[src/rtl/regfile_np.sv]
// Parametrised register file: one write port, two registered read ports with
// same-cycle write forwarding, a per-register pending scoreboard, sync clear.
module regfile_np #(
  parameter int unsigned DATA_W  = 16,
  parameter int unsigned ADDR_W  = 3,
  parameter int unsigned ZERO_R0 = 0
) (
  input  logic                     clk,
  input  logic                     rst_n,
  input  logic                     write,
  input  logic [ADDR_W-1:0]        writenum,
  input  logic [DATA_W-1:0]        data_in,
  input  logic                     ren_a,
  input  logic [ADDR_W-1:0]        readnum_a,
  output logic [DATA_W-1:0]        data_out_a,
  output logic                     valid_a,
  input  logic                     ren_b,
  input  logic [ADDR_W-1:0]        readnum_b,
  output logic [DATA_W-1:0]        data_out_b,
  output logic                     valid_b,
  input  logic                     reserve,
  input  logic [ADDR_W-1:0]        reservenum,
  input  logic                     clr,
  output logic [(2**ADDR_W)-1:0]   pending
);

  localparam int unsigned NREGS = 2**ADDR_W;
  localparam logic        HARD_R0 = (ZERO_R0 != 0);

  logic [DATA_W-1:0]            regs [NREGS];
  logic                         wr_ok;
  logic                         rs_ok;
  logic [NREGS-1:0]             pend_nxt;
  logic [1:0][ADDR_W-1:0]       rnum;
  logic [1:0][DATA_W-1:0]       rd_data;
  logic [1:0]                   rd_valid;

  always_comb begin
    wr_ok = write   && !clr && !(HARD_R0 && (writenum   == '0));
    rs_ok = reserve && !clr && !(HARD_R0 && (reservenum == '0));
  end

  // Reserve is applied after the write clear so a same-cycle reserve wins.
  always_comb begin
    pend_nxt = pending;
    if (clr) begin
      pend_nxt = '0;
    end else begin
      if (wr_ok) pend_nxt[writenum]   = 1'b0;
      if (rs_ok) pend_nxt[reservenum] = 1'b1;
    end
  end

  always_comb begin
    rnum[0] = readnum_a;
    rnum[1] = readnum_b;
    for (int unsigned p = 0; p < 2; p++) begin
      rd_data[p]  = regs[rnum[p]];
      rd_valid[p] = !pending[rnum[p]];
      if (clr || (HARD_R0 && (rnum[p] == '0))) begin
        rd_data[p]  = '0;
        rd_valid[p] = 1'b1;
      end else if (wr_ok && (writenum == rnum[p])) begin
        rd_data[p]  = data_in;
        rd_valid[p] = 1'b1;
      end
    end
  end

  always_ff @(posedge clk or negedge rst_n) begin
    if (!rst_n) begin
      for (int unsigned i = 0; i < NREGS; i++) regs[i] <= '0;
    end else if (clr) begin
      for (int unsigned i = 0; i < NREGS; i++) regs[i] <= '0;
    end else if (wr_ok) begin
      regs[writenum] <= data_in;
    end
  end

  always_ff @(posedge clk or negedge rst_n) begin
    if (!rst_n) pending <= '0;
    else        pending <= pend_nxt;
  end

  always_ff @(posedge clk or negedge rst_n) begin
    if (!rst_n) begin
      data_out_a <= '0;
      valid_a    <= 1'b0;
      data_out_b <= '0;
      valid_b    <= 1'b0;
    end else begin
      valid_a <= ren_a && rd_valid[0];
      valid_b <= ren_b && rd_valid[1];
      if (ren_a) data_out_a <= rd_data[0];
      if (ren_b) data_out_b <= rd_data[1];
    end
  end

endmodule

[config.mk]
export PLATFORM = ihp-sg13g2
export DESIGN_NAME = regfile_np
export DESIGN_NICKNAME = d
export VERILOG_FILES = /design/src/rtl/regfile_np.sv
export SDC_FILE = /design/constraint.sdc
export NUM_CORES = 1
export LEC_CHECK = 0
export ABC_AREA = 0
export BUFFER_PORTS_ARGS = -buffer_cell sg13g2_buf_2
export CAP_MARGIN = 25
export CORE_MARGIN = 25
export CORE_UTILIZATION = 60
export DETAILED_ROUTE_END_ITERATION = 16
export PLACE_DENSITY_LB_ADDON = 0.15
export SLEW_MARGIN = 20
export SYNTH_ARGS = -nofsm -noshare
export SYNTH_HDL_FRONTEND = slang
export SYNTH_SLANG_ARGS = --single-unit
[constraint.sdc]
create_clock -name clk -period 1.3 [get_ports clk]
set_clock_uncertainty 0.05 [all_clocks]
set_input_delay 0.195 -clock clk [delete_from_list [all_inputs] [get_ports clk]]
set_output_delay 0.195 -clock clk [all_outputs]
set_load 0.01 [all_outputs]
==> results of run 1 <==
-- kinds of logic after synthesis --
family / count (synthesis)
AND/OR/NAND/NOR: 353
AO/OA/AOI/OAI: 238
flip-flops: 170
buffers and inverters: 99
multiplexers: 67
XOR/XNOR: 6
-- flip-flops by register name (all words and copies together), names as in the netlist --
register and flops:
valid_a 1, data_out_b 16, valid_b 1, data_out_a 16, pending 8, regs 128
-- metrics by stage --
stage	std cells	utilization	setup WS, ns	area [um2]	power [mW]
3_5_place_dp	1068	0.656	-0.0374	18300	8.34
4_1_cts	1147	0.724	0.252	20200	13.7
2_1_floorplan	933	-	0.208	17000	7.96
6_report	1147	0.724	0.202	20200	13.8
3_3_place_gp	1068	0.656	-0.00413	18300	8.31
5_1_grt	1147	0.724	0.191	20200	14.0
-- cell usage in the layout, fill, tap and decap left out, drive strengths merged --
cell,Yosys,routed
a21oi,162,162
a221oi,2,2
a22oi,32,32
and2,19,19
and4,1,1
buf,95,279
dfrbpq,170,170
dlygate4sd3,0,20
inv,4,14
mux2,2,2
mux4,65,65
nand2,262,262
nand2b,17,17
nand3b,8,8
nor2,10,10
nor2b,21,21
nor3,1,1
nor4,5,5
o21ai,42,42
or2,7,7
or3,2,2
xor2,6,6
-- area by class of cell --
cell class,count,area (um2)
Clock buffer,49,1500
Sequential cell,170,8330
Clock inverter,10,54.4
Multi-Input combinational cell,664,7640
Timing Repair Buffer,250,2620
Inverter,4,25.4
Fill cell,1190,7690
-- routing by layer --
| metal | up-vias | routed length [um] | GRT usage |
|---|---|---|---|
| Metal3 | 370 | 19300 | 0.190 |
| Metal4 | 14 | 2340 | 0.00662 |
| Metal5 | - | 188 | 0.00182 |
| Metal1 | 3881 | - | - |
| Metal2 | 3879 | 19000 | 0.262 |
-- how the worst max path moves through the flow --
| stage | slack [ns] | depth (start not counted) | end |
|---|---|---|---|
| floorplan | 0.21 | 6 | data_out_b[4] |
| global placement | -0.004 | 7 | data_out_a[9] |
| detailed placement | -0.04 | 6 | data_out_b[13] |
| CTS | 0.25 | 7 | data_out_a[10] |
| global route | 0.19 | 7 | data_out_a[2] |
| finish | 0.20 | 7 | data_out_a[10] |
-- synth_stat cells --
library cell  number  area share
nand2_2            2      0.0013
xor2_1             6      0.0051
inv_1              2     0.00064
a21oi_1          162       0.086
a22oi_1           32       0.020
a221oi_1           2      0.0017
buf_2             47       0.025
nor4_2             2      0.0026
mux4_1            65        0.15
nor4_1             3      0.0019
o21ai_1           42       0.022
buf_1             34       0.015
nand2b_1          17      0.0091
inv_2              2     0.00085
nand2_1          260        0.11
dfrbpq_1         170        0.49
nand3b_1           8      0.0060
nor2_1             4      0.0017
nor2_2             6      0.0038
or2_1              7      0.0037
nor2b_1           21       0.011
buf_4              5      0.0043
and4_1             1     0.00085
buf_8              7      0.0097
mux2_1             2      0.0021
and2_1            19       0.010
buf_16             2      0.0053
or3_1              2      0.0015
nor3_1             1     0.00053
-- worst max-delay path, stage by stage --
cell and delay, ns:
dlygate4sd3_1 0.34, buf_2 0.08, nand3b_1 0.10, nor4_2 0.17, buf_1 0.22, a22oi_1 0.11
o21ai_1 0.07
-- power breakdown --
group          internal [mW]  switching, mW  total, mW
Sequential              7.24         0.0663       7.31
Clock                   3.67           1.77       5.44
Combinational          0.503          0.524       1.03
-- repair_timing --
| action | CTS | global route |
|---|---|---|
| hold buffers | 20 | 0 |
| hold endpoints to repair | 41 | 0 |
| setup buffers | 0 | 0 |
==> impl_results.md, run 1 <==
* Multiplexer fraction of the synthesized cell area at 0.148
* Horizontal die dimension at 218 um
* Sequential cell area fraction in the yosys report at 0.490
* Worst-case headroom to the max-slew limit at 0.892
* Clock Root Buffer: buf_8
* Static power due to leakage at 629 nW
* Launch point of the worst hold path: readnum_b[0]
* Post-route DRC violation count at 0
* Clock tree from TritonCTS: done
* Violations in the final reports: fanout limit
* Final HPWL DP at 32,000 um
* Maximum capacitance violations at 0
* Endpoint type of the worst setup path: register
* Category of the critical setup timing path: input pin to register
* Antenna violations before repair at 0
* Max Fanout on Critical Path at 8
* Well tap count at 0
* Summed instance area of the synthesized netlist at 17,000 um2
* Length in cells of the worst reg-to-reg path at 4
* Count of endpoints failing hold in the final timing report at 0
* Clock sink count at 170
* Global placer's final weighted congestion at 0.556
* Result of the run: finished, violations left
* Number of synthesized register bits at 170
* Element type at the critical path start: input pin
* Setup violators final at 0
* Post-synthesis xor/xnor area fraction at 0.00513
* Wire length reported by the detailed router at 40,800 um
* Minimum hold slack at 0.0462 ns
* Setup repair after global routing missed its margin: no
* R2R Path End: data_out_b[3]
* Overall fraction of global-route tracks in use at 0.113
* Maximum buffer depth of the clock tree at 3
* Vias in the first global route at 8,254
* Post-layout min period at 1.10 ns
* Number of gates resized after CTS at 0
* Starting Density at 0.610
* Final clock period utilization by the worst path at 0.844
* Avg Synthesized Cell Area at 18.2 um2
* Destination of the worst hold path: valid_b
* Pin count of the biggest net entering global routing at 17
* Average wire length per cell after detail routing at 35.6 um
* Fraction of the mapped netlist area in compound gates at 0.131
* FMAX at 0.911 GHz
* Count of buffers inserted at the top-level ports at 76
* Pins Over Slew Limit at 0
* Clock insertion delay at the later pin of the skew report at 0.39 ns
* Level count of the clock H-tree at 5
* Tightest Hold Check Type: input pin to register
* TNS Setup at 0 ns
* Total CTS buffers at 49
* Per-cell via count in the routed design at 7.10
* DRT Pass-1 Iters at 5
* ANT cells at 0
* Fin nets at 1,174
* Die area at 47,700 um2
* R2r setup slk at 0.39 ns
* Ports placed on the boundary at 77
* Transition time at the pin with the least slew margin at 0.271 ns
* Area fraction in and, or, nand and nor cells after synthesis at 0.165
* Dominant combinational cell family by area after synthesis: simple AND/OR/NAND/NOR gates
* Gate count of the mapped netlist at 933
* DRC marker count from the first detailed-route iteration at 535
* Post-Synthesis Net Count at 968
* CTS clk-pin slew, worst paths at 0.03 ns
* Post-route antenna net violation count at 0
* Number of placement rows at 44
* RR Startpoint: regs[51]
* Share of cells above drive strength 1 at 0.173
* Crit path from: ren_a
* Die height at 218 um
* Power density normalized to cell area at 683 nW/um2
* Area added between synthesis and finish at 18.7%
* IR Drop Worst-Case VDD at 11.1 mV
* Wire length of the first global-routing pass at 61,500 um
* Number of library cell types mapped by synthesis at 29
* Required time at the endpoint of the critical path at 1.49 ns
* Number of max-fanout violations in the final report at 1
* Overflow after GRT at 0
* Core Box Area at 27,900 um2
* Arrival time of data at the critical path endpoint at 1.29 ns
* Synth warn at 1
* Total vias in the final route at 8,144
* Instance count along the most critical hold path at 3
No activity file was read; power rests on OpenSTA's default activity.
==> run 2: changes to the inputs <==
Settings changed: CORE_UTILIZATION 60 to 54.
Clock period 1.3 ns to 1 ns, I/O delays scaled along.
==> impl_results.md, run 2 (synthesized netlist as in run 1, its figures left out) <==
* Result of the run: finished, violations left (unchanged)
* Violations in the final reports: fanout limit (unchanged)
* Total routed wire length on the Metal2 layer at 20,200 um (was 19,000 um)
* Crit path from: reservenum[1] (was ren_a)
* Commonest cells after routing, fill and taps aside: 260 x nand2_1, 170 x dfrbpq_1, 162 x a21oi_1, 130 x buf_2, 100 x buf_1 (was 260 x nand2_1, 170 x dfrbpq_1, 162 x a21oi_1, 109 x buf_2, 93 x buf_1)
* Total CTS buffers at 49 (unchanged)
* Transition time at the pin with the least slew margin at 0.278 ns (was 0.271 ns)
* Category of the critical setup timing path: input pin to register (unchanged)
* Power density normalized to cell area at 842 nW/um2 (was 683 nW/um2)
* RR Startpoint: regs[87] (was regs[51])
* DRC marker count from the first detailed-route iteration at 556 (was 535)
* Total power at 18.1 mW (was 13.8 mW)
* Ports placed on the boundary at 77 (unchanged)
* Arrival time of data at the critical path endpoint at 1.16 ns (was 1.29 ns)
* Area added between synthesis and finish at 26.3% (was 18.7%)
* Die height at 227 um (was 218 um)
* Worst path buffer plus inverter count at 3 (unchanged)
* Final core utilization at 0.699 (was 0.724)
* Cell repeated most along the worst path: dlygate4sd3_1
* Maximum capacitance violations at 0 (unchanged)
* Count of buffers inserted at the top-level ports at 76 (unchanged)
* Worst-case headroom to the max-slew limit at 0.889 (was 0.892)
* Total vias in the final route at 8,256 (was 8,144)
* Post-layout min period at 0.965 ns
* Max reg flops at 128 (unchanged)
* Overflow after GRT at 0 (unchanged)
* Maximum buffer depth of the clock tree at 3 (unchanged)
* Number of max-fanout violations in the final report at 1 (unchanged)
* # placed instances at 1,145 (was 1,068)
* Number of placement rows at 46 (was 44)
* Wire length reported by the detailed router at 42,100 um (was 40,800 um)
* Horizontal die dimension at 227 um (was 218 um)
* Worst-case setup margin in the final layout at 0.0348 ns (was 0.202 ns)
* CP cell instances: dlygate4sd3_1 -> buf_2 -> nand2b_1 -> dlygate4sd3_1 -> o21ai_1 (was dlygate4sd3_1 -> buf_2 -> nand3b_1 -> nor4_2 -> buf_1 -> a22oi_1 -> o21ai_1)
* Register with the most flip-flops: regs (unchanged)
* Setup violators final at 0 (unchanged)
* Pins Over Slew Limit at 0 (unchanged)
* Well tap count at 0 (unchanged)
* Per-cell via count in the routed design at 6.75 (was 7.10)
* Delay contributed by the slowest stage of the critical path at 0.38 ns (was 0.34 ns)
* Wire length of the first global-routing pass at 63,800 um (was 61,500 um)
* Clock sink count at 170 (unchanged)
* ANT cells at 0 (unchanged)
* Share of cells above drive strength 1 at 0.219 (was 0.173)
* Final HPWL DP at 32,700 um (was 32,000 um)
* Tightest Hold Check Type: input pin to register (unchanged)
* Post-route DRC violation count at 0 (unchanged)
* Endpoint type of the worst setup path: register (unchanged)
* IR Drop Worst-Case VDD at 11.5 mV (was 11.1 mV)
* Overall fraction of global-route tracks in use at 0.109 (was 0.113)
* Fin nets at 1,250 (was 1,174)
* Post-route antenna net violation count at 0 (unchanged)
* Clock Root Buffer: buf_8 (unchanged)
* Post-Place Worst Slack at -0.292 ns (was -0.0374 ns)
* DRT Pass-1 Iters at 4 (was 5)
* Final instance count without filler cells at 1,223 (was 1,147)
* Detailed-routed wire length on Metal4 at 1460 um (was 2340 um)
* Element type at the critical path start: input pin (unchanged)
* Pin count of the biggest net entering global routing at 17 (unchanged)
* Biggest regs: regs: 128 flops, data_out_a: 16 flops, data_out_b: 16 flops (unchanged)
* R2r setup slk at 0.09 ns (was 0.39 ns)
* Die area at 51,700 um2 (was 47,700 um2)
* Static power due to leakage at 744 nW (was 629 nW)
* Launch point of the worst hold path: clr (was readnum_b[0])
* Clock insertion delay at the later pin of the skew report at 0.37 ns (was 0.39 ns)
* Level count of the clock H-tree at 5 (unchanged)
* Core Box Area at 30,700 um2 (was 27,900 um2)
* FMAX at 1.04 GHz
* Metal3 wire length at 20,300 um (was 19,300 um)
* Max Fanout on Critical Path at 6 (was 8)
* Most common library cell in the layout ignoring fill and taps: nand2_1 (unchanged)
* Average wire length per cell after detail routing at 34.4 um (was 35.6 um)
* Clock tree from TritonCTS: done (unchanged)
* Setup repair after global routing missed its margin: no (unchanged)
* Vias in the first global route at 8,640 (was 8,254)
* Antenna violations before repair at 0 (unchanged)
* Critical-path cell with the highest stage delay: dlygate4sd3_1 (unchanged)
* Required time at the endpoint of the critical path at 1.19 ns (was 1.49 ns)
* Final clock period utilization by the worst path at 0.965
* CTS clk-pin slew, worst paths at 0.03 ns (about the same)
* Starting Density at 0.553 (was 0.610)
* Global placer's final weighted congestion at 0.531 (was 0.556)
* Count of endpoints failing hold in the final timing report at 0 (unchanged)
* Cell type group with the largest total delay on the critical path: buffers and inverters (unchanged)
run 2: stage by stage:
stage	hold slack, ns	setup TNS (ns)	cell area, um2
2_1_floorplan	0.197	-0.587	17100
3_3_place_gp	0.242	-21.59	19500
3_5_place_dp	0.253	-27.27	19600
4_1_cts	0.00723	0	21500
5_1_grt	0.0273	0	21500
6_report	0.0294	0	21500
run 2: final timing paths:
check / endpoint / cells after the start
setup / recovery: pending[4] / 5
hold / removal: pending[5] / 4
setup reg to reg: data_out_a[7] / 4
hold reg to reg: regs[109] / 2
max in group asynchronous: regs[23] / 4
min in group asynchronous: data_out_b[7] / 2
run 2: routing by layer:
layer / up-vias / global-route usage / part of all wire
Metal1: 4039 / - / -
Metal2: 3948 / 0.252 / 0.48
Metal3: 261 / 0.189 / 0.48
Metal4: 8 / 0.00153 / 0.035
Metal5: - / 0 / 0.0024
run 2: worst min-delay path, cell delays in order:
cell,delay (ns)
buf_2,0.06
buf_1,0.08
nand2b_1,0.07
o21ai_1,0.05
run 2: repair_timing:
| action | 4_1_cts | 5_1_grt |
|---|---|---|
| hold buffers | 20 | 0 |
| setup buffers | 0 | 0 |
| resized for setup | 0 | 1 |
| endpoints found under the setup margin | 0 | 2 |
| hold endpoints to repair | 60 | 0 |
run 2: where the power goes:
group | internal, mW | switching (mW)
sequential | 9.41 | 0.0807
clock | 4.77 | 2.28
combinational | 0.802 | 0.728
total | 15.0 | 3.09
run 2: layout make-up:
cell class	count	area [um2]
Clock buffer	49	1500
Clock inverter	10	54.4
Fill cell	1380	9250
Inverter	4	25.4
Multi-Input combinational cell	664	7640
Sequential cell	170	8330
Timing Repair Buffer	326	3910
